[src/rtl/ddr3_rd_burst_engine_pkg.sv]
// Shared definitions for the DDR3 read burst engine.
// Holds the FSM state encoding and the width helper for the in-flight counter.
package ddr3_rd_pkg;

   typedef enum logic [2:0] {
      IDLE  = 3'd0,
      ISSUE = 3'd1,
      DRAIN = 3'd2,
      DONE  = 3'd3,
      ABORT = 3'd4
   } state_t;

   // Width of a counter that must hold 0..max_outst inclusive.
   function automatic int outst_w(input int max_outst);
      return $clog2(max_outst) + 1;
   endfunction

endpackage

[src/rtl/ddr3_rd_burst_engine_if.sv]
// MIG read command / read return / read FIFO signal bundle for the burst engine.
// master = engine side, slave = MIG + FIFO side.
interface ddr3_rd_burst_engine_if #(
   parameter int ADDR_W = 26
);
   logic              rd_app_rdy;
   logic              rd_app_en;
   logic [ADDR_W-1:0] ddr3_rd_addr;
   logic              app_rd_data_valid;
   logic              ddr3_rd_fifo_almost_full;
   logic              ddr3_rd_fifo_wr_en;
   logic              ddr3_rd_fifo_input_tlast;

   modport master (
      input  rd_app_rdy, app_rd_data_valid, ddr3_rd_fifo_almost_full,
      output rd_app_en, ddr3_rd_addr, ddr3_rd_fifo_wr_en, ddr3_rd_fifo_input_tlast
   );

   modport slave (
      output rd_app_rdy, app_rd_data_valid, ddr3_rd_fifo_almost_full,
      input  rd_app_en, ddr3_rd_addr, ddr3_rd_fifo_wr_en, ddr3_rd_fifo_input_tlast
   );
endinterface

[src/rtl/ddr3_sync_rise.sv]
// Multi-flop synchroniser for an asynchronous level, plus a one-cycle rise pulse
// generated from the synchronised level.
module ddr3_sync_rise #(
   parameter int STAGES = 3
) (
   input  logic clk,
   input  logic reset_n,
   input  logic async_in,
   output logic level,
   output logic rise
);
   (* ASYNC_REG = "TRUE" *) logic [STAGES-1:0] sync_q;
   logic level_d;

   // Shift the async level through the chain and keep one extra copy for edge detection.
   always_ff @(posedge clk or negedge reset_n) begin
      if (!reset_n) begin
         sync_q  <= '0;
         level_d <= 1'b0;
      end else begin
         // NOTE: non-blocking so every flop samples the previous stage's old value.
         sync_q  <= {sync_q[STAGES-2:0], async_in};
         level_d <= sync_q[STAGES-1];
      end
   end

   assign level = sync_q[STAGES-1];
   assign rise  = sync_q[STAGES-1] & ~level_d;
endmodule

[src/rtl/ddr3_rd_burst_engine.sv]
// DDR3 read burst engine: on a synchronised enable rise, issues burst read commands
// to the MIG with a credit cap on in-flight reads and forwards returned beats to the
// read FIFO, marking the final beat with tlast. Dropping enable aborts and drains.
// Optional feature macro: DDR3_RD_RING_WRAP_EN (address wraps ring_top -> ring_base).
module ddr3_rd_burst_engine
   import ddr3_rd_pkg::*;
#(
   parameter int BURST_AW    = 23,
   parameter int BEAT_SHIFT  = 3,
   parameter int CNT_W       = 24,
   parameter int MAX_OUTST   = 32,
   parameter int SYNC_STAGES = 3
) (
   input  logic                            clk,
   input  logic                            reset_n,
   input  logic                            acq_enabled,
   input  logic                            enable_reading,
   input  logic [BURST_AW-1:0]             ddr3_rd_start_addr,
   input  logic [CNT_W-1:0]                ddr3_rd_burst_cnt,
   input  logic [BURST_AW-1:0]             ring_top,
   input  logic [BURST_AW-1:0]             ring_base,
   ddr3_rd_burst_engine_if.master          bus,
   output logic                            reading_done,
   output logic                            reading_aborted,
   output logic [outst_w(MAX_OUTST)-1:0]   outstanding
);
   localparam int                  OUTST_W   = outst_w(MAX_OUTST);
   localparam logic [OUTST_W-1:0]  OUTST_MAX = OUTST_W'(MAX_OUTST);
   localparam logic [OUTST_W-1:0]  OUTST_ONE = OUTST_W'(1);
   localparam logic [CNT_W-1:0]    CNT_ONE   = CNT_W'(1);
   localparam logic [BURST_AW-1:0] ADDR_ONE  = BURST_AW'(1);

   state_t              state, state_next;
   logic                en_sync, en_rise;
   logic [BURST_AW-1:0] addr_gen, addr_next;
   logic [CNT_W-1:0]    issue_cnt, ret_cnt;
   logic                rd_en, wr_en, tlast;
   logic                accept, beat, start;

   ddr3_sync_rise #(.STAGES(SYNC_STAGES)) u_sync (
      .clk      (clk),
      .reset_n  (reset_n),
      .async_in (enable_reading),
      .level    (en_sync),
      .rise     (en_rise)
   );

   assign start  = (state == IDLE) && en_rise;
   assign accept = rd_en && bus.rd_app_rdy;
   // Beats arriving with nothing in flight are spurious and ignored entirely.
   assign beat   = bus.app_rd_data_valid && (outstanding != '0);

   // Next burst address after an accepted command.
`ifdef DDR3_RD_RING_WRAP_EN
   always_comb begin
      addr_next = (addr_gen == ring_top) ? ring_base : addr_gen + ADDR_ONE;
   end
`else
   logic unused_ring;
   assign unused_ring = ^{ring_top, ring_base};
   always_comb begin
      addr_next = addr_gen + ADDR_ONE;
   end
`endif

   // FSM state register.
   always_ff @(posedge clk or negedge reset_n) begin
      if (!reset_n) state <= IDLE;
      else          state <= state_next;
   end

   // FSM next-state logic; losing enable in ISSUE/DRAIN takes priority over progress.
   always_comb begin
      // NOTE: default first so every path assigns state_next and no latch is inferred.
      state_next = state;
      unique case (state)
         IDLE:    if (en_rise)              state_next = ISSUE;
         ISSUE:   if (!en_sync)             state_next = ABORT;
                  else if (issue_cnt == '0) state_next = DRAIN;
         DRAIN:   if (!en_sync)             state_next = ABORT;
                  else if (ret_cnt == '0)   state_next = DONE;
         DONE:    if (!en_sync)             state_next = IDLE;
         ABORT:   if (outstanding == '0)    state_next = IDLE;
         default:                           state_next = IDLE;
      endcase
   end

   // FSM outputs: command request, FIFO write/tlast and status flags.
   always_comb begin
      rd_en           = (state == ISSUE) && !acq_enabled && (issue_cnt != '0) &&
                        !bus.ddr3_rd_fifo_almost_full && (outstanding < OUTST_MAX);
      wr_en           = beat && ((state == ISSUE) || (state == DRAIN));
      tlast           = wr_en && (ret_cnt == CNT_ONE);
      reading_done    = (state == DONE);
      reading_aborted = (state == ABORT) && (outstanding == '0);
   end

   // Address generator and issue/return counters, loaded on a fresh start.
   always_ff @(posedge clk or negedge reset_n) begin
      if (!reset_n) begin
         addr_gen  <= '0;
         issue_cnt <= '0;
         ret_cnt   <= '0;
      end else if (start) begin
         addr_gen  <= ddr3_rd_start_addr;
         issue_cnt <= ddr3_rd_burst_cnt;
         ret_cnt   <= ddr3_rd_burst_cnt;
      end else begin
         if (accept) begin
            addr_gen  <= addr_next;
            issue_cnt <= issue_cnt - CNT_ONE;
         end
         if (wr_en) ret_cnt <= ret_cnt - CNT_ONE;
      end
   end

   // In-flight credit counter; a simultaneous accept and beat cancel out.
   always_ff @(posedge clk or negedge reset_n) begin
      if (!reset_n) begin
         outstanding <= '0;
      end else begin
         unique case ({accept, beat})
            2'b10:   outstanding <= outstanding + OUTST_ONE;
            2'b01:   outstanding <= outstanding - OUTST_ONE;
            default: outstanding <= outstanding;
         endcase
      end
   end

   assign bus.rd_app_en                = rd_en;
   assign bus.ddr3_rd_addr             = {addr_gen, {BEAT_SHIFT{1'b0}}};
   assign bus.ddr3_rd_fifo_wr_en       = wr_en;
   assign bus.ddr3_rd_fifo_input_tlast = tlast;
endmodule
[src/flat_wrapper.sv]
// flat-port wrapper written by rule: the top's interface ports become plain ports
module ddr3_rd_burst_engine_flat import ddr3_rd_pkg::*;
#(
   parameter int BURST_AW    = 23,
   parameter int BEAT_SHIFT  = 3,
   parameter int CNT_W       = 24,
   parameter int MAX_OUTST   = 32,
   parameter int SYNC_STAGES = 3
)
  (clk, reset_n, acq_enabled, enable_reading, ddr3_rd_start_addr, ddr3_rd_burst_cnt, ring_top, ring_base, reading_done, reading_aborted, outstanding, bus_rd_app_rdy, bus_app_rd_data_valid, bus_ddr3_rd_fifo_almost_full, bus_rd_app_en, bus_ddr3_rd_addr, bus_ddr3_rd_fifo_wr_en, bus_ddr3_rd_fifo_input_tlast);
  ddr3_rd_burst_engine_if bus_i ();
  input  logic clk;
  input  logic reset_n;
  input  logic acq_enabled;
  input  logic enable_reading;
  input  logic [BURST_AW-1:0] ddr3_rd_start_addr;
  input  logic [CNT_W-1:0] ddr3_rd_burst_cnt;
  input  logic [BURST_AW-1:0] ring_top;
  input  logic [BURST_AW-1:0] ring_base;
  output logic reading_done;
  output logic reading_aborted;
  output logic [outst_w(MAX_OUTST)-1:0] outstanding;
  input wire logic [$bits(bus_i.rd_app_rdy)-1:0] bus_rd_app_rdy;
  input wire logic [$bits(bus_i.app_rd_data_valid)-1:0] bus_app_rd_data_valid;
  input wire logic [$bits(bus_i.ddr3_rd_fifo_almost_full)-1:0] bus_ddr3_rd_fifo_almost_full;
  output wire logic [$bits(bus_i.rd_app_en)-1:0] bus_rd_app_en;
  output wire logic [$bits(bus_i.ddr3_rd_addr)-1:0] bus_ddr3_rd_addr;
  output wire logic [$bits(bus_i.ddr3_rd_fifo_wr_en)-1:0] bus_ddr3_rd_fifo_wr_en;
  output wire logic [$bits(bus_i.ddr3_rd_fifo_input_tlast)-1:0] bus_ddr3_rd_fifo_input_tlast;
  assign bus_i.rd_app_rdy = bus_rd_app_rdy;
  assign bus_i.app_rd_data_valid = bus_app_rd_data_valid;
  assign bus_i.ddr3_rd_fifo_almost_full = bus_ddr3_rd_fifo_almost_full;
  assign bus_rd_app_en = bus_i.rd_app_en;
  assign bus_ddr3_rd_addr = bus_i.ddr3_rd_addr;
  assign bus_ddr3_rd_fifo_wr_en = bus_i.ddr3_rd_fifo_wr_en;
  assign bus_ddr3_rd_fifo_input_tlast = bus_i.ddr3_rd_fifo_input_tlast;
  ddr3_rd_burst_engine #(.BURST_AW(BURST_AW), .BEAT_SHIFT(BEAT_SHIFT), .CNT_W(CNT_W), .MAX_OUTST(MAX_OUTST), .SYNC_STAGES(SYNC_STAGES)) u_core (.clk(clk), .reset_n(reset_n), .acq_enabled(acq_enabled), .enable_reading(enable_reading), .ddr3_rd_start_addr(ddr3_rd_start_addr), .ddr3_rd_burst_cnt(ddr3_rd_burst_cnt), .ring_top(ring_top), .ring_base(ring_base), .bus(bus_i), .reading_done(reading_done), .reading_aborted(reading_aborted), .outstanding(outstanding));
endmodule
[config.mk]
export PLATFORM = ihp-sg13g2
export DESIGN_NAME = ddr3_rd_burst_engine_flat
export DESIGN_NICKNAME = d
export VERILOG_FILES = /design/src/rtl/ddr3_rd_burst_engine_pkg.sv /design/src/rtl/ddr3_rd_burst_engine_if.sv /design/src/rtl/ddr3_sync_rise.sv /design/src/rtl/ddr3_rd_burst_engine.sv /design/src/flat_wrapper.sv
export SDC_FILE = /design/constraint.sdc
export NUM_CORES = 1
export LEC_CHECK = 0
export ABC_AREA = 1
export BUFFER_PORTS_ARGS = -buffer_cell sg13g2_buf_2
export CAP_MARGIN = 15
export CORE_UTILIZATION = 59
export DETAILED_ROUTE_END_ITERATION = 8
export GPL_TIMING_DRIVEN = 0
export PLACE_DENSITY = 0.95
export SKIP_CTS_REPAIR_TIMING = 1
export SLEW_MARGIN = 20
export SYNTH_ARGS = -nofsm -noshare
export SYNTH_HDL_FRONTEND = slang
export SYNTH_SLANG_ARGS = --single-unit
[constraint.sdc]
create_clock -name clk -period 4.95 [get_ports clk]
set_clock_uncertainty 0.15 [all_clocks]
set_input_delay 0.2475 -clock clk [delete_from_list [all_inputs] [get_ports clk]]
set_output_delay 0.2475 -clock clk [all_outputs]
set_load 0.1 [all_outputs]
[ihp-sg13g2_excerpts/config.mk]
# Excerpt of ihp-sg13g2/config.mk
# A value set with ?= is a default, which the design's own settings replace.
export DONT_USE_CELLS += \
sg13g2_lgcp_1 \
sg13g2_sighold \
sg13g2_slgcp_1 \
sg13g2_dfrbp_2
export CORE_MARGIN ?= 17.5
export PLACE_DENSITY ?= 0.65
export MIN_ROUTING_LAYER    ?= Metal2
export MAX_ROUTING_LAYER    ?= Metal5
[ihp-sg13g2_excerpts/tech.lef]
# Excerpt of ihp-sg13g2/lef/sg13g2_tech.lef
LAYER Metal1
  TYPE ROUTING ;
  DIRECTION HORIZONTAL ;
  PITCH 0.42 ;
  WIDTH 0.16 ;
END Metal1
LAYER Metal2
  TYPE ROUTING ;
  DIRECTION VERTICAL ;
  PITCH 0.48 ;
  WIDTH 0.20 ;
END Metal2
LAYER Metal3
  TYPE ROUTING ;
  DIRECTION HORIZONTAL ;
  PITCH 0.42 ;
  WIDTH 0.20 ;
END Metal3
LAYER Metal4
  TYPE ROUTING ;
  DIRECTION VERTICAL ;
  PITCH 0.48 ;
  WIDTH 0.20 ;
END Metal4
LAYER Metal5
  TYPE ROUTING ;
  DIRECTION HORIZONTAL ;
  PITCH 0.42 ;
  WIDTH 0.20 ;
END Metal5
# Excerpt of ihp-sg13g2/lef/sg13g2_stdcell.lef
SITE CoreSite
  CLASS CORE ;
  SIZE 0.48 BY 3.78 ;
END CoreSite
[ihp-sg13g2_excerpts/setRC.tcl]
# Excerpt of ihp-sg13g2/setRC.tcl
# Resistance in kohm and capacitance in pF, per um of wire. Final timing uses extracted values instead.
set_layer_rc -layer Metal2 -resistance 2.53519E-03 -capacitance 1.69121E-04
set_layer_rc -layer Metal3 -resistance 1.54329E-03 -capacitance 1.82832E-04
set_layer_rc -layer Metal4 -resistance 6.31424E-04 -capacitance 1.66454E-04
set_layer_rc -layer Metal5 -resistance 6.84051E-04 -capacitance 8.57431E-05
set_wire_rc -signal -resistance 2.07259E-03 -capacitance 1.73072E-04
set_wire_rc -clock -resistance 2.48603E-03 -capacitance 1.44812E-04
[ihp-sg13g2_excerpts/cells.lib]
/* Parts of the Liberty data used for synthesis and timing (excerpt, values as in the source). It
   holds, for a selection of cell families, the type with the most total area after synthesis (run
   1). It also covers part of the worst setup path after synthesis (run 1). Delay tables are given
   for some arcs of that path. Further tables are examples, with their first few index points only.
   Everything else is left out. */
/* ihp-sg13g2/lib/sg13g2_stdcell_typ_1p20V_25C.lib */
library (sg13g2_stdcell_typ_1p20V_25C) {
  delay_model : table_lookup;
  capacitive_load_unit (1,pf);
  leakage_power_unit : "1pW";
  time_unit : "1ns";
  voltage_unit : "1V";
  nom_temperature : 25;
  nom_voltage : 1.2;
  operating_conditions (sg13g2_stdcell_typ_1p20V_25C) {
    process : 1;
    temperature : 25;
    voltage : 1.2;
  }
  lu_table_template (TIMING_DELAY_7x7ds1) {
    variable_1 : input_net_transition;
    variable_2 : total_output_net_capacitance;
  }
  power_lut_template (passive_POWER_7x1ds1) {
    variable_1 : input_transition_time;
  }
  cell (sg13g2_dfrbpq_1) {
    area : 48.9888;
    cell_leakage_power : 510.516;
    pin (Q) {
      direction : "output";
      function : "IQ";
      max_capacitance : 0.3;
      timing () {
        related_pin : "CLK";
        timing_sense : non_unate;
        timing_type : rising_edge;
        cell_fall (TIMING_DELAY_7x7ds1) {
          index_1 ("0.0186, 0.0966, 0.174, 0.3294, 0.6408, 1.263, 2.5074");
          index_2 ("0.001, 0.0234, 0.039, 0.0648, 0.108, 0.18, 0.3");
          values ( \
            "0.154285, 0.209118, 0.243731, 0.300859, 0.396453, 0.555453, 0.820278", \
            "0.191894, 0.246853, 0.281603, 0.338701, 0.434144, 0.593605, 0.857955", \
            "0.217177, 0.272107, 0.306819, 0.363899, 0.459339, 0.618299, 0.883161", \
            "0.253708, 0.308658, 0.343414, 0.400468, 0.495945, 0.654813, 0.919667", \
            "0.304544, 0.359502, 0.394272, 0.451322, 0.546755, 0.705678, 0.97054", \
            "0.373717, 0.428682, 0.463415, 0.520528, 0.615938, 0.774976, 1.03977", \
            "0.460282, 0.51517, 0.549932, 0.607023, 0.702482, 0.861511, 1.12629" \
          );
        }
      }
    }
    pin (CLK) {
      direction : "input";
      capacitance : 0.00276968;
      internal_power () {
        rise_power (passive_POWER_7x1ds1) {
          index_1 ("0.0186, 0.0966, 0.174");
          values ( \
            "0.0110468, 0.0106605, 0.0106869" \
          );
        }
      }
    }
    pin (D) {
      direction : "input";
      capacitance : 0.00141962;
    }
    pin (RESET_B) {
      direction : "input";
      capacitance : 0.00508666;
    }
    ff (IQ,IQN) {
      clear : "RESET_B'";
      clocked_on : "CLK";
      next_state : "D";
    }
  }
  cell (sg13g2_nand2_1) {
    area : 7.2576;
    cell_leakage_power : 81.2456;
    pin (Y) {
      direction : "output";
      function : "!(A*B)";
      max_capacitance : 0.3;
    }
    pin (A) {
      direction : "input";
      capacitance : 0.00288593;
    }
    pin (B) {
      direction : "input";
      capacitance : 0.00297812;
    }
  }
  cell (sg13g2_nor4_1) {
    area : 10.8864;
    pin (Y) {
      direction : "output";
      function : "!(A+B+C+D)";
      max_capacitance : 0.3;
      timing () {
        related_pin : "D";
        timing_sense : negative_unate;
        timing_type : combinational;
        cell_rise (TIMING_DELAY_7x7ds1) {
          index_1 ("0.0186, 0.0966, 0.174, 0.3294, 0.6408, 1.263, 2.5074");
          index_2 ("0.001, 0.0234, 0.039, 0.0648, 0.108, 0.18, 0.3");
          values ( \
            "0.0712824, 0.340684, 0.524092, 0.827121, 1.33399, 2.17858, 3.58569", \
            "0.0957404, 0.36616, 0.550425, 0.854404, 1.36177, 2.2068, 3.61504", \
            "0.114737, 0.393262, 0.577371, 0.881373, 1.38924, 2.23396, 3.64324", \
            "0.142229, 0.450934, 0.636209, 0.939482, 1.44672, 2.29249, 3.70033", \
            "0.181979, 0.553765, 0.752806, 1.06226, 1.56895, 2.41377, 3.82111", \
            "0.239627, 0.705366, 0.941185, 1.28362, 1.81035, 2.65385, 4.05714", \
            "0.326447, 0.919395, 1.21411, 1.62979, 2.23262, 3.13332, 4.55137" \
          );
        }
      }
    }
    pin (A) {
      direction : "input";
      capacitance : 0.00298675;
    }
    pin (B) {
      direction : "input";
      capacitance : 0.003003;
    }
    pin (C) {
      direction : "input";
      capacitance : 0.00297233;
    }
    pin (D) {
      direction : "input";
      capacitance : 0.00283259;
    }
  }
  cell (sg13g2_o21ai_1) {
    area : 9.072;
    cell_leakage_power : 126.64;
    pin (Y) {
      direction : "output";
      function : "!((A1+A2)*B1)";
      max_capacitance : 0.3;
    }
    pin (A1) {
      direction : "input";
      capacitance : 0.00337155;
    }
    pin (A2) {
      direction : "input";
      capacitance : 0.0033406;
    }
    pin (B1) {
      direction : "input";
      capacitance : 0.00320963;
    }
  }
}
### Word-level counts from Yosys, hierarchy flattened

Index checks and enable logic that the tools add are counted.

| storage, ports and cells | value |
|---|---|
| register bits | 84 |
| input bits | 100 |
| output and inout port bits | 37 |
| word-level logic and storage cells | 65 |

| cells by class | value |
|---|---|
| $add $sub $neg | 5 |
| order comparisons | 1 |
| eq/ne operators | 12 |
| mux-type cells | 15 |
| bitwise gates (word level) | 2 |
| reductions and logical operators | 23 |

Operators with widths:

| kind | count |
|---|---|
| two-way mux 24 bit | 4 |
| zero test 24 bit | 2 |
| subtractor 24 x 1 -> 24 bit, second input constant | 2 |
| two-way mux 23 bit | 2 |
| == test 24 x 1 -> 1 bit, second input constant | 1 |
| nonzero test 24 bit | 1 |
| adder 23 x 1 -> 23 bit, second input constant | 1 |
| two-way mux 3 bit | 7 |
| case mux 3 bit (5 select lines) | 1 |
| case mux 6 bit (2 select lines) | 1 |
| logical AND 1 bit | 10 |
| adder 6 x 1 -> 6 bit, second input constant | 1 |
| == test 3 x 2 -> 1 bit, second input constant | 2 |
| zero test 6 bit | 1 |
| < comparator 6 bit, second input constant | 1 |
| != test 3 x 2 -> 1 bit, second input constant | 2 |
| nonzero test 2 bit | 3 |
| nonzero test 6 bit | 1 |
| subtractor 6 x 1 -> 6 bit, second input constant | 1 |
| AND reduction 5 bit | 1 |
| != test 2 x 1 -> 1 bit, second input constant | 2 |
| == test 3 x 1 -> 1 bit, second input constant | 1 |
| == test 3 bit, second input constant | 1 |
| zero test 3 bit | 1 |
| other kinds (7) | 8 |

### Longest topological paths before layout

Gate-level depths: netlist (run 1).

| logic depth | value |
|---|---|
| depth in word-level cells | 8 |
| depth in mapped cells | 16 |
| mapped depth without buffers | 15 |

### Hierarchy

A second synthesis (run 1) with hierarchy kept.

| second synthesis, totals | value |
|---|---|
| cell total of the unflattened synthesis | 654 |
| area total of the unflattened synthesis | 9,091.6 µm² |

Modules (own cells, without submodules):

| module | instances | cells an instance | area each (µm²) | seq. area each (µm²) |
|---|---|---|---|---|
| ddr3_rd_burst_engine | 1 | 648 | 8,877.5 | 3,919.1 |
| ddr3_sync_rise | 1 | 6 | 214.1 | 196.0 |

### Worst setup path before layout (run 1)

OpenSTA, ideal clock, no wires.

| timing path | value |
|---|---|
| path type | flip-flop to output port |
| from | register u_core.outstanding[0] |
| to | output reading_aborted |
| arrival | 1.969 ns |
| required time | 4.553 ns |
| setup slack | 2.583 ns |
| cell stages (with the launch flop) | 4 |
| path through | dfrbpq_1 nor3_1 nand3_1 nor4_1 |

| on the way | value |
|---|---|
| cells in the longest elaborated chain, start to end | 2 |

RTL lines:

| what | line | RTL |
|---|---|---|
| start, declared | ddr3_rd_burst_engine.sv:25 | `output logic [outst_w(MAX_OUTST)-1:0] outstanding` |
| start signal, assigned | ddr3_rd_burst_engine.sv:123 | `2'b10: outstanding <= outstanding + OUTST_ONE;` |
| start signal, assigned | ddr3_rd_burst_engine.sv:124 | `2'b01: outstanding <= outstanding - OUTST_ONE;` |
| start signal, assigned | ddr3_rd_burst_engine.sv:125 | `default: outstanding <= outstanding;` |
| zero test 6 bit | ddr3_rd_burst_engine.sv:95 | `reading_aborted = (state == ABORT) && (outstanding == '0);` |
| logical AND 1 bit | ddr3_rd_burst_engine.sv:95 |  |
| end, declared | flat_wrapper.sv:21 | `output logic reading_aborted;` |

No other way between the ends.

### Worst setup path after layout (run 1)

| timing path | value |
|---|---|
| from | register u_core.issue_cnt[0] |
| to | register u_core.issue_cnt[6] |

| on the way | value |
|---|---|
| cells in the longest elaborated chain, start to end | 6 |

RTL lines:

| what | line | RTL |
|---|---|---|
| start, declared | ddr3_rd_burst_engine.sv:36 | `logic [CNT_W-1:0] issue_cnt, ret_cnt;` |
| start signal, assigned | ddr3_rd_burst_engine.sv:106 | `issue_cnt <= ddr3_rd_burst_cnt;` |
| start signal, assigned | ddr3_rd_burst_engine.sv:111 | `issue_cnt <= issue_cnt - CNT_ONE;` |
| parallel branches: the longest is 6 deep, another holds subtractor 24 x 1 -> 24 bit | n/a |  |

Several ways; the timed one is not identified. The select of a mux whose other input is x is not followed.
A chain may end at the register's enable or synchronous reset.

### Cells and area after synthesis (run 1), for the excerpt's cell types

Cells by type:

| library cell | count | area (µm²) |
|---|---|---|
| dfrbpq_1 | 84 | 4,115.1 |
| nand2_1 | 115 | 834.6 |
| o21ai_1 | 63 | 571.5 |
| nor4_1 | 8 | 87.1 |
| other types (26) | 388 | 3,402.9 |
| total | 658 | 9,011.3 |

### Worst setup path after synthesis (run 1), arc by arc

OpenSTA, ideal clock, no wires.

| launch | value |
|---|---|
| path type | flip-flop to output port |
| clock arrival at the launching flip-flop | 0.0000 ns |

Arc by arc:

| library cell | pins | edge in and out | input slew (ns) | fanout | output load (pF) | cell delay (ns) | output arrival (ns) |
|---|---|---|---|---|---|---|---|
| dfrbpq_1 | CLK to Q | rise to fall | 0.0000 | 6 | 0.1179 | 0.4094 | 0.4094 |
| nor3_1 | A to Y | fall to rise | 0.3610 | 1 | 0.0029 | 0.1607 | 0.5701 |
| nand3_1 | A to Y | rise to fall | 0.1268 | 3 | 0.0084 | 0.1272 | 0.6973 |
| nor4_1 | D to Y | fall to rise | 0.1081 | 1 | 0.1000 | 1.2719 | 1.9692 |

| at the end point | value |
|---|---|
| arrival | 1.9692 ns |
| required time | 4.5525 ns |
| setup slack | 2.5834 ns |

==> impl_results.rst, run 1 <==
.. list-table::
   :header-rows: 1

   * - Metric
     - Value
   * - Run status
     - complete, but fails checks
   * - Violations in the final reports
     - negative hold slack, max-fanout violations
   * - Hold/Removal Path Class
     - primary input to flip-flop
   * - Count of TritonRoute iterations in the first routing pass
     - 4
   * - Number of global-route vias before repair
     - 5122
   * - DRC viols
     - 0
   * - Max Clock Freq
     - 0.396 GHz
   * - Depth of the CTS H-tree
     - 4
   * - Cell with the most instances on the worst path
     - sg13g2_nand3_1
   * - Top-level port count
     - 137
   * - Netlist area before placement
     - 9010 um2
   * - Detailed-route wire length
     - 23300 um
   * - Final hold vios
     - 1
   * - Final worst hold slack
     - -0.00436 ns
   * - Leading cell type in the layout, fill and taps excluded
     - sg13g2_nand2_1
   * - Max Fanout on Critical Path
     - 8
   * - Core Rows
     - 32
   * - Syn Area/Cell
     - 13.7 um2
   * - Number of max-fanout violations in the final report
     - 1
   * - Worst Path Arrival
     - 2.58 ns
   * - Vias per Instance
     - 6.66
   * - Wire length of the first global-routing pass
     - 34500 um
   * - Remaining Overflow, GRT
     - 0
   * - Crit path max-delay cell type
     - sg13g2_dfrbpq_1
   * - # port buffers
     - 87
   * - Clock insertion delay at the later pin of the skew report
     - 0.34 ns
   * - Via count
     - 5642
   * - TritonCTS buffer count
     - 17
   * - Type of element capturing the critical path
     - flip-flop
   * - Worst EP required
     - 5.00 ns
   * - Clock Tree Buf Depth
     - 2
   * - Maximum number of pins on one net before global-route repair
     - 17
   * - Post-route fraction of the period consumed by the critical path
     - 51.0%
   * - Worst-case setup slack after placement
     - 2.58 ns
   * - Die height
     - 159 um
   * - TritonCTS sink count
     - 84
   * - Critical Path, Cell by Cell
     - nor2_2, nand3_1, nand2b_1, nor2_2, nand3_1, nand3_1, buf_8, inv_2, nor2_1, buf_4, buf_1, inv_1, buf_2, buf_1, o21ai_1
   * - Most instantiated flip-flop cell in the synthesis netlist
     - sg13g2_dfrbpq_1
   * - Crit Path Class
     - flip-flop to flip-flop
   * - Share of synthesized area occupied by flip-flops and latches
     - 45.7%
   * - Initial standard-cell utilization of the core
     - 60.6%
   * - Min cycle time layout
     - 2.53 ns
   * - Number of synthesis warnings
     - 1
   * - Chip Width
     - 159 um
   * - Post-detailed-placement half-perimeter wirelength
     - 17500 um
   * - Number of tapcells
     - 0
   * - Areal power density over the cells
     - 285 nW/um2
   * - Clock Tree Root
     - sg13g2_buf_4
   * - Area of the core region
     - 14900 um2
   * - Number of storage elements in the synthesis netlist
     - 84
   * - Normalized max-slew margin
     - 85.5%
   * - Clock-pin transition on the worst setup and hold timing paths
     - 0.04 ns
   * - Highest cell delay on the worst timing path
     - 0.21 ns
   * - Finished Core Util
     - 74.7%
   * - Worst-Margin Slew
     - 0.363 ns
   * - VDD IR max
     - 3960 uV
   * - Startpoint type of the worst setup path
     - flip-flop
   * - DRT antenna net count
     - 0
   * - Post-layout net count
     - 937
   * - Smallest setup slack after layout
     - 2.42 ns
   * - Inserted Diodes
     - 0
   * - All-Layer GR Usage
     - 11.9%
   * - RD Place Congestion
     - 0.537
   * - Die Footprint
     - 25200 um2
   * - Layout cell share with drive strength beyond 1
     - 14.6%
   * - Total of fill cells in the finished design
     - 638
   * - Leakage
     - 318 nW
   * - Post-synthesis to final-layout area growth
     - 23.1%
   * - Number of antenna violations at the first check in global routing
     - 0
   * - Count of unique library cells instantiated by Yosys
     - 30
   * - Max-slew violation count
     - 0
   * - Most used cells in the layout excluding fill and tap cells
     - sg13g2_nand2_1, sg13g2_buf_2, sg13g2_inv_1, sg13g2_dfrbpq_1, sg13g2_o21ai_1
   * - Total negative slack for setup checks
     - 0 ns
   * - Synthesized instance count
     - 658
   * - Number of maximum-capacitance violations
     - 0
   * - Clock tree from TritonCTS
     - done
   * - Final count of negative-setup-slack endpoints
     - 0
   * - Violation count after the first detailed-route iteration
     - 679
   * - RSZ-0062 raised after global routing
     - false
   * - Avg WL per Cell
     - 27.6 um
==> path summary, 6_finish.rpt <==
path,slack [ns],start,cells past startpoint,endpoint
setup / recovery,2.42,u_core.issue_cnt[0]$_DFFE_PN0P_,15,u_core.issue_cnt[6]$_DFFE_PN0P_
hold / removal,-0.004,ddr3_rd_burst_cnt[9],3,u_core.issue_cnt[9]$_DFFE_PN0P_
setup reg to reg,2.42,u_core.issue_cnt[0]$_DFFE_PN0P_,15,u_core.issue_cnt[6]$_DFFE_PN0P_
hold reg to reg,0.05,u_core.u_sync.sync_q[1]$_DFF_PN0_,0,u_core.u_sync.sync_q[2]$_DFF_PN0_
max in group asynchronous,3.67,reset_n,5,u_core.u_sync.sync_q[0]$_DFF_PN0_
min in group asynchronous,0.11,reset_n,2,u_core.addr_gen[19]$_DFFE_PN0P_
==> registers in the layout (all words and copies together), names as in the netlist <==
register	count
u_core.u_sync.level_d	1
u_core.ret_cnt	24
u_core.addr_gen	23
u_core.issue_cnt	24
u_core.u_sync.sync_q	3
u_core.outstanding	6
u_core.state	3
==> per-stage QoR <==
stage	cells	total power (W)	hold slack, ns	area, um2
after global placement	747	0.00257	0.0356	9820
after CTS	813	0.00310	-0.163	10500
final	847	0.00316	-0.00436	11100
after global routing	847	0.00330	0.00476	11100
after floorplan	660	0.00234	0.0336	9030
after detailed placement	784	0.00266	0.0371	10100
==> cell usage after synthesis, types with 2 or more instances <==
cell / n / area (um2)
sg13g2_inv_1: 75 / 408
sg13g2_nor2_1: 54 / 392
sg13g2_a21oi_1: 39 / 354
sg13g2_nor3_2: 3 / 49.0
sg13g2_buf_1: 25 / 181
sg13g2_nor3_1: 19 / 172
sg13g2_nor2_2: 7 / 76.2
sg13g2_nand2b_1: 10 / 90.7
sg13g2_nor4_1: 8 / 87.1
sg13g2_o21ai_1: 63 / 572
sg13g2_a22oi_1: 23 / 250
sg13g2_nand2_2: 5 / 54.4
sg13g2_xor2_1: 7 / 102
sg13g2_or2_1: 2 / 18.1
sg13g2_nand2_1: 115 / 835
sg13g2_xnor2_1: 19 / 276
sg13g2_dfrbpq_1: 84 / 4120
sg13g2_nand3b_1: 6 / 76.2
sg13g2_a21o_1: 3 / 38.1
sg13g2_nand3_1: 57 / 517
sg13g2_nand4_1: 9 / 98.0
sg13g2_nor2b_1: 16 / 145
sg13g2_and2_1: 2 / 18.1
==> metal layers <==
layer   global-route usage, %  part of all wire (%)  vias up  wire length, um
Metal5                      0                  0.38        -               89
Metal1                      -                     -     2620                -
Metal4                   1.62                    13       17             2920
Metal3                   17.2                    40      444             9310
Metal2                   30.4                    47     2561            11000
==> area by class of cell <==
cell class | instances | area (um2) | share of cell area, %
inverter | 76 | 415 | 3.74
buffer | 28 | 229 | 2.06
tie | 3 | 21.8 | 0.196
multi-input combinational | 469 | 4250 | 38.3
timing repair buffer | 158 | 1610 | 14.5
clock inverter | 12 | 65.3 | 0.589
clock buffer | 17 | 392 | 3.53
sequential | 84 | 4120 | 37.1
==> report_power, final <==
part	total, W	switching, W	internal (W)
combinational	0.00124	0.000879	0.000362
clock	0.000440	0.000188	0.000251
sequential	0.00148	0.000169	0.00131
==> logic make-up (layout without fill, tap and decap cells) <==
group / count (synthesis) / count (layout) / share of synthesized area (%)
buffers and inverters: 104 / 291 / 7.15
AND/OR/NAND/NOR: 315 / 315 / 29.5
XOR/XNOR: 26 / 26 / 4.19
flip-flops: 84 / 84 / 45.7
AO/OA/AOI/OAI: 128 / 128 / 13.5
other: 1 / 3 / 0.0805
==> critical path: cells and delay by family, from the launching register on <==
| family | cells | cell delay (ns) |
|---|---|---|
| buffers and inverters | 7 | 0.94 |
| DFF | 1 | 0.21 |
| and+or+nand+nor | 7 | 0.95 |
| AOI/OAI and AO/OA | 1 | 0.14 |
Power figures use the tool's default switching activity.
==> run 2: changes to the inputs <==
--- a/config.mk
+++ b/config.mk
@@ -8,10 +8,10 @@
 export ABC_AREA = 1
 export BUFFER_PORTS_ARGS = -buffer_cell sg13g2_buf_2
 export CAP_MARGIN = 15
-export CORE_UTILIZATION = 59
+export CORE_UTILIZATION = 55
 export DETAILED_ROUTE_END_ITERATION = 8
 export GPL_TIMING_DRIVEN = 0
-export PLACE_DENSITY = 0.95
+export PLACE_DENSITY = 0.93
 export SKIP_CTS_REPAIR_TIMING = 1
 export SLEW_MARGIN = 20
 export SYNTH_ARGS = -nofsm -noshare
==> constraint.sdc (replaced) <==
create_clock -name clk -period 2.4 [get_ports clk]
set_clock_uncertainty 0.15 [all_clocks]
set_input_delay 0.12 -clock clk [delete_from_list [all_inputs] [get_ports clk]]
set_output_delay 0.12 -clock clk [all_outputs]
set_load 0.1 [all_outputs]
==> run 2 against run 1 <==
  * The run ends with max-fanout violations unresolved
  * Non-clock buffer count grew 18
  * Final cell count grew 2.1%
  * Global-route usage decreased by 0.17 points
  * Wire length rose by 7.4%
  * Clock power is 110% higher
  * Largest power group unchanged
==> impl_results.rst, run 2 (synthesized netlist as in run 1, its figures left out) <==
.. list-table::
   :header-rows: 1

   * - Metric
     - Value
   * - All-Layer GR Usage
     - 11.7%
   * - Final count of negative-setup-slack endpoints
     - 0
   * - Depth of the CTS H-tree
     - 4
   * - Leading cell type in the layout, fill and taps excluded
     - sg13g2_nand2_1
   * - Area of the core region
     - 15900 um2
   * - Portion of total power attributed to the clock network
     - 13.8%
   * - Clock Tree Root
     - sg13g2_buf_4
   * - Smallest setup slack after layout
     - 0.0927 ns
   * - Type of element capturing the critical path
     - flip-flop
   * - Vias per Instance
     - 6.81
   * - Combinational power share
     - 40.0%
   * - Die Footprint
     - 26600 um2
   * - Post-layout net count
     - 955
   * - Number of maximum-capacitance violations
     - 0
   * - Hold/Removal Path Class
     - flip-flop to flip-flop
   * - Clock insertion delay at the later pin of the skew report
     - 0.34 ns
   * - Worst-case setup slack after placement
     - -0.0714 ns
   * - Post-detailed-placement half-perimeter wirelength
     - 17900 um
   * - Normalized max-slew margin
     - 86.4%
   * - Count of TritonRoute iterations in the first routing pass
     - 5
   * - Number of global-route vias before repair
     - 5079
   * - Initial standard-cell utilization of the core
     - 56.6%
   * - Run status
     - complete, but fails checks
   * - Top-level port count
     - 137
   * - Die height
     - 163 um
   * - DRC viols
     - 0
   * - # port buffers
     - 87
   * - Crit path max-delay cell type
     - sg13g2_dfrbpq_1
   * - Regs by FF count
     - u_core.issue_cnt (24), u_core.ret_cnt (24), u_core.addr_gen (23)
   * - Core Rows
     - 33
   * - Start point of the worst hold path
     - u_core.u_sync.sync_q[1]$_DFF_PN0_
   * - Total negative slack for setup checks
     - 0 ns
   * - Worst Path Arrival
     - 2.37 ns
   * - Number of antenna violations at the first check in global routing
     - 0
   * - Proportion of total power due to net switching
     - 39.7%
   * - Avg WL per Cell
     - 29.0 um
   * - Inserted Diodes
     - 0
   * - Cell internal pwr
     - 0.00398 W
   * - Worst-Margin Slew
     - 0.341 ns
   * - Violations in the final reports
     - max-fanout violations
   * - Worst reg2reg path depth
     - 16
   * - Highest cell delay on the worst timing path
     - 0.21 ns
   * - Violation count after the first detailed-route iteration
     - 687
   * - Sequential Area
     - 4120 um2
   * - Areal power density over the cells
     - 580 nW/um2
   * - Post-route fraction of the period consumed by the critical path
     - 96.1%
   * - Worst EP required
     - 2.47 ns
   * - Via count
     - 5892
   * - Crit Path Class
     - flip-flop to flip-flop
   * - VDD IR max
     - 10500 uV
   * - Multi-input gate area
     - 4250 um2
   * - Max Clock Freq
     - 0.433 GHz
   * - Total of fill cells in the finished design
     - 675
   * - Chip Width
     - 163 um
   * - TritonCTS sink count
     - 84
   * - Final hold vios
     - 0
   * - Net switching power
     - 0.00262 W
   * - Remaining Overflow, GRT
     - 0
   * - Number of max-fanout violations in the final report
     - 1
   * - RD Place Congestion
     - 0.519
   * - Sequential cell fraction of total power
     - 46.2%
   * - Min cycle time layout
     - 2.31 ns
   * - Post-synthesis to final-layout area growth
     - 26.3%
   * - DRT antenna net count
     - 0
   * - Max Fanout on Critical Path
     - 8
   * - Hold depth
     - 0
   * - Maximum number of pins on one net before global-route repair
     - 17
   * - Wire length of the first global-routing pass
     - 34900 um
   * - Clock tree from TritonCTS
     - done
   * - Worst setup path start
     - u_core.issue_cnt[0]$_DFFE_PN0P_
   * - Most used cells in the layout excluding fill and tap cells
     - sg13g2_nand2_1, sg13g2_buf_2, sg13g2_inv_1, sg13g2_dfrbpq_1, sg13g2_o21ai_1
   * - Clock Tree Buf Depth
     - 2
   * - Max-slew violation count
     - 0
   * - Detailed-route wire length
     - 25100 um
   * - Number of tapcells
     - 0
   * - Reg2reg start
     - u_core.issue_cnt[0]$_DFFE_PN0P_
   * - Critical Path, Cell by Cell
     - nor2_2, nand3_1, nand2b_1, nor2_2, nand3_1, nand3_1, buf_8, inv_2, nor2_1, buf_4, buf_2, inv_2, buf_2, buf_2, nor2_1, a21oi_1
   * - TritonCTS buffer count
     - 17
   * - Layout cell share with drive strength beyond 1
     - 14.9%
   * - Leakage
     - 377 nW
   * - Clock-pin transition on the worst setup and hold timing paths
     - 0.03 ns
   * - Startpoint type of the worst setup path
     - flip-flop
==> run 2: cell count changes in the layout (fill, tap and decap cells not counted) <==
cell / delta
sg13g2_buf_2: +4
sg13g2_inv_2: +1
sg13g2_inv_1: -1
sg13g2_buf_1: -2
sg13g2_dlygate4sd3_1: +16
==> run 2: layer usage <==
layer   routed length [um]  track usage [%]  vias up
Metal5                 162            0.108        -
Metal4                3660             1.31       32
Metal3                9740             16.1      563
Metal2               11500             31.1     2648
Metal1                   -                -     2649
==> run 2: area by class of cell <==
class | instances | area share [%]
buffer | 28 | 2.01
clock buffer | 17 | 3.44
clock inverter | 12 | 0.574
inverter | 76 | 3.67
multi-input combinational | 469 | 37.3
sequential | 84 | 36.2
tie | 3 | 0.191
timing repair buffer | 176 | 16.7
==> run 2: metrics by stage <==
stage | util [%] | power [W] | instances | hold slack, ns | instance area, um2
2_1_floorplan | - | 0.00483 | 660 | 0.00223 | 9030
5_1_grt | 71.5 | 0.00687 | 865 | 0.0470 | 11400
4_1_cts | 66.2 | 0.00643 | 813 | -0.292 | 10500
6_report | 71.5 | 0.00660 | 865 | 0.0438 | 11400
3_3_place_gp | 61.6 | 0.00531 | 747 | 0.0360 | 9820
3_5_place_dp | 63.3 | 0.00551 | 784 | 0.0348 | 10100
==> run 2: worst max-delay path: cells and delay by family, from the launching register on <==
kind	cells	cell delay, ns
flip-flops	1	0.21
buffers and inverters	7	0.77
AO/OA/AOI/OAI	1	0.06
AND/OR/NAND/NOR	8	0.99
==> run 2: worst paths after layout <==
check                      slack (ns)                                 to
max                              0.09   u_core.issue_cnt[22]$_DFFE_PN0P_
min                              0.04  u_core.u_sync.sync_q[2]$_DFF_PN0_
max reg2reg                      0.09   u_core.issue_cnt[22]$_DFFE_PN0P_
min reg2reg                      0.04  u_core.u_sync.sync_q[2]$_DFF_PN0_
max in group asynchronous        1.18     u_core.addr_gen[9]$_DFFE_PN0P_
min in group asynchronous        0.36    u_core.addr_gen[19]$_DFFE_PN0P_
==> run 2: power groups by stage <==
| stage | combinational, W | clock, W | sequential [W] |
|---|---|---|---|
| after detailed placement | 0.00247 | 0 | 0.00304 |
| after global routing | 0.00280 | 0.000973 | 0.00309 |
| after global placement | 0.00230 | 0 | 0.00301 |
| after floorplan | 0.00116 | 0 | 0.00367 |
| final | 0.00264 | 0.000909 | 0.00305 |
| after CTS | 0.00249 | 0.000910 | 0.00303 |
==> run 3: changes to the inputs <==
--- a/config.mk
+++ b/config.mk
@@ -5,13 +5,12 @@
 export SDC_FILE = /design/constraint.sdc
 export NUM_CORES = 1
 export LEC_CHECK = 0
-export ABC_AREA = 1
 export BUFFER_PORTS_ARGS = -buffer_cell sg13g2_buf_2
 export CAP_MARGIN = 15
-export CORE_UTILIZATION = 55
+export CORE_UTILIZATION = 54
 export DETAILED_ROUTE_END_ITERATION = 8
 export GPL_TIMING_DRIVEN = 0
-export PLACE_DENSITY = 0.93
+export PLACE_DENSITY = 0.92
 export SKIP_CTS_REPAIR_TIMING = 1
 export SLEW_MARGIN = 20
 export SYNTH_ARGS = -nofsm -noshare
==> run 3 against run 2 <==
  * The flow still finishes with violations (max-fanout violations)
  * Wire length down 7.8%
  * Total power fell by 5.6%
  * Synthesized area decreased by 4.8%
  * Register-to-register slack worse by 0.05 ns
  * Final area fell by 3.7%
  * Count of clock-buffer cells in the layout did not move
  * Global-route usage is 0.85 points lower
  * Hold slack better by 0.0051 ns
  * Worst setup slack lost 0.054 ns
  * Combinational power down 20%
  * Largest cell class is now flip-flops and latches
==> impl_results.rst, run 3 <==
.. list-table::
   :header-rows: 1

   * - Metric
     - Value
   * - Run status
     - complete, but fails checks
   * - Violations in the final reports
     - max-fanout violations
   * - Most instantiated flip-flop cell in the synthesis netlist
     - sg13g2_dfrbpq_1
   * - Finished Core Util
     - 72.0%
   * - DRT antenna net count
     - 0
   * - Simple-gate portion of the synthesized area
     - 26.3%
   * - VDD IR max
     - 9040 uV
   * - Total of fill cells in the finished design
     - 603
   * - Detailed-route wire length
     - 23100 um
   * - TritonCTS buffer count
     - 17
   * - Clock Tree Root
     - sg13g2_buf_4
   * - Smallest setup slack after layout
     - 0.0382 ns
   * - Layout cell share with drive strength beyond 1
     - 19.3%
   * - Post-route fraction of the period consumed by the critical path
     - 98.4%
   * - Count of TritonRoute iterations in the first routing pass
     - 5
   * - Regs by FF count
     - u_core.issue_cnt (24), u_core.ret_cnt (24), u_core.addr_gen (23)
   * - Clock tree from TritonCTS
     - done
   * - Syn Area/Cell
     - 16.3 um2
   * - RD Place Congestion
     - 0.495
   * - Max Clock Freq
     - 0.423 GHz
   * - Violation count after the first detailed-route iteration
     - 571
   * - Inserted Diodes
     - 0
   * - Leading cell type in the layout, fill and taps excluded
     - sg13g2_buf_2
   * - Placed cell area
     - 9690 um2
   * - Initial standard-cell utilization of the core
     - 56.4%
   * - Top cell type by total area after synthesis
     - sg13g2_dfrbpq_1
   * - Chip Width
     - 161 um
   * - Clock Tree Buf Depth
     - 2
   * - Clock insertion delay at the later pin of the skew report
     - 0.34 ns
   * - Depth of the CTS H-tree
     - 4
   * - Count of unique library cells instantiated by Yosys
     - 37
   * - Crit path max-delay cell type
     - sg13g2_nor3_2
   * - Number of max-fanout violations in the final report
     - 1
   * - Normalized max-slew margin
     - 84.5%
   * - Number of tapcells
     - 0
   * - Final worst hold slack
     - 0.0488 ns
   * - Most used cells in the layout excluding fill and tap cells
     - sg13g2_buf_2, sg13g2_dfrbpq_1, sg13g2_nand2_1, sg13g2_buf_1, sg13g2_dlygate4sd3_1
   * - Number of maximum-capacitance violations
     - 0
   * - TritonCTS sink count
     - 84
   * - Worst setup path start
     - u_core.issue_cnt[14]$_DFFE_PN0P_
   * - Share of the synthesized area in the top cell type
     - 48.0%
   * - Number of antenna violations at the first check in global routing
     - 0
   * - Vias per Instance
     - 7.00
   * - Area of the core region
     - 15200 um2
   * - Leakage
     - 364 nW
   * - Max-slew violation count
     - 0
   * - All-Layer GR Usage
     - 10.8%
   * - Maximum number of pins on one net before global-route repair
     - 17
   * - Share of the synthesized netlist area taken by xor and xnor gates
     - 8.29%
   * - Worst-case setup slack after placement
     - 0.149 ns
   * - Total negative slack for setup checks
     - 0 ns
   * - Core Rows
     - 32
   * - Final hold vios
     - 0
   * - Post-layout net count
     - 822
   * - Remaining Overflow, GRT
     - 0
   * - Post-synthesis to final-layout area growth
     - 27.7%
   * - Min cycle time layout
     - 2.36 ns
   * - Max Fanout on Critical Path
     - 8
   * - Cell with the most instances on the worst path
     - sg13g2_buf_1
   * - Via count
     - 5122
   * - DRC viols
     - 0
   * - Reg2reg start
     - u_core.issue_cnt[14]$_DFFE_PN0P_
   * - Buffers & Inverters on Critical Path
     - 4
   * - Hold/Removal Path Class
     - flip-flop to flip-flop
   * - Die Footprint
     - 25900 um2
   * - Avg WL per Cell
     - 31.6 um
   * - Mux contribution to synthesized area
     - 0.634%
   * - Worst Path Arrival
     - 2.43 ns
   * - Cell types with the highest counts after synthesis
     - sg13g2_dfrbpq_1, sg13g2_nand2_1, sg13g2_o21ai_1, sg13g2_nand3_1, sg13g2_xnor2_1
   * - Share of synthesized area occupied by flip-flops and latches
     - 48.0%
   * - Largest family of logic cells by synthesized area
     - simple AND/OR/NAND/NOR gates
   * - Top cell family by delay on the critical path
     - simple AND/OR/NAND/NOR gates
   * - Number of synthesis warnings
     - 1
   * - Startpoint type of the worst setup path
     - flip-flop
   * - Critical Path, Cell by Cell
     - nor4_2, nand3_1, nor3_2, nor2_2, buf_8, buf_1, buf_16, buf_1, a22oi_1, nand2_1
   * - Top-level port count
     - 137
   * - # port buffers
     - 87
   * - Synthesized instance count
     - 527
   * - Highest cell delay on the worst timing path
     - 0.38 ns
   * - Start point of the worst hold path
     - u_core.u_sync.sync_q[1]$_DFF_PN0_
   * - Number of global-route vias before repair
     - 4589
   * - Clock-pin transition on the worst setup and hold timing paths
     - 0.04 ns
   * - Die height
     - 161 um
   * - Netlist area before placement
     - 8580 um2
   * - Areal power density over the cells
     - 569 nW/um2
   * - Post-detailed-placement half-perimeter wirelength
     - 15800 um
   * - Type of element capturing the critical path
     - flip-flop
   * - Non-Filler Cell Area, Final
     - 11000 um2
   * - Number of storage elements in the synthesis netlist
     - 84
   * - Leading cell type by number of instances after synthesis
     - sg13g2_dfrbpq_1
   * - Worst-Margin Slew
     - 0.388 ns
   * - Worst EP required
     - 2.46 ns
   * - Wire length of the first global-routing pass
     - 32000 um
   * - Top cells by area in the synthesized netlist
     - sg13g2_dfrbpq_1, sg13g2_xnor2_1, sg13g2_nand2_1
   * - Compound-cell area share of the yosys netlist
     - 10.4%
   * - Final count of negative-setup-slack endpoints
     - 0
   * - Crit Path Class
     - flip-flop to flip-flop
## run 3: path summary, 6_finish.rpt
path / end / slack, ns / cells after the start
max in group asynchronous: u_core.addr_gen[16]$_DFFE_PN0P_ / 1.59 / 4
min in group asynchronous: u_core.u_sync.sync_q[0]$_DFF_PN0_ / 0.14 / 3
max reg2reg: u_core.addr_gen[2]$_DFFE_PN0P_ / 0.04 / 10
max: u_core.addr_gen[2]$_DFFE_PN0P_ / 0.04 / 10
min: u_core.u_sync.sync_q[2]$_DFF_PN0_ / 0.05 / 0
min reg2reg: u_core.u_sync.sync_q[2]$_DFF_PN0_ / 0.05 / 0
## run 3: cells by family (layout without fill, tap and decap cells)
group,count (synthesis),count (layout)
and+or+nand+nor,239,239
xor gates and xnor gates,49,49
AOI/OAI and AO/OA,93,93
DFF,84,84
other,1,3
buffers and inverters,58,261
muxes,3,3
## run 3: layer usage
metal	track usage, %	part of all wire, %	wire length, um
Metal2	28.1	48	11100
Metal3	15.2	40	9170
Metal4	1.74	12	2700
Metal5	0.0680	0.48	111
## run 3: cell type report
cell class              instances  area, um2  share of cell area (%)
flip-flops and latches         84       4120                    37.6
multi-input cells             384       3940                    36.0
repair buffers                174       1870                    17.1
plain buffers                  36        428                    3.91
clock buffers                  17        392                    3.58
inverters                      22        120                    1.09
clock inverters                12       65.3                   0.596
tie cells                       3       21.8                   0.199
## run 3: stage by stage
stage | cells | power, W
CTS | 683 | 0.00607
global route | 732 | 0.00645
detailed placement | 654 | 0.00516
floorplan | 529 | 0.00461
finish | 732 | 0.00623
global placement | 616 | 0.00502
## run 3: report_power, final
part / internal (W) / switching (W) / total, W
Sequential: 0.00275 / 0.000443 / 0.00319
Combinational: 0.000645 / 0.00148 / 0.00212
Clock: 0.000518 / 0.000397 / 0.000915
## run 3: worst register-to-register path, stage delays in order (launching register included)
cell	delay (ns)
sg13g2_dfrbpq_1	0.22
sg13g2_nor4_2	0.27
sg13g2_nand3_1	0.26
sg13g2_nor3_2	0.38
sg13g2_nor2_2	0.13
sg13g2_buf_8	0.10
sg13g2_buf_1	0.19
sg13g2_buf_16	0.13
sg13g2_buf_1	0.16
sg13g2_a22oi_1	0.15
sg13g2_nand2_1	0.08
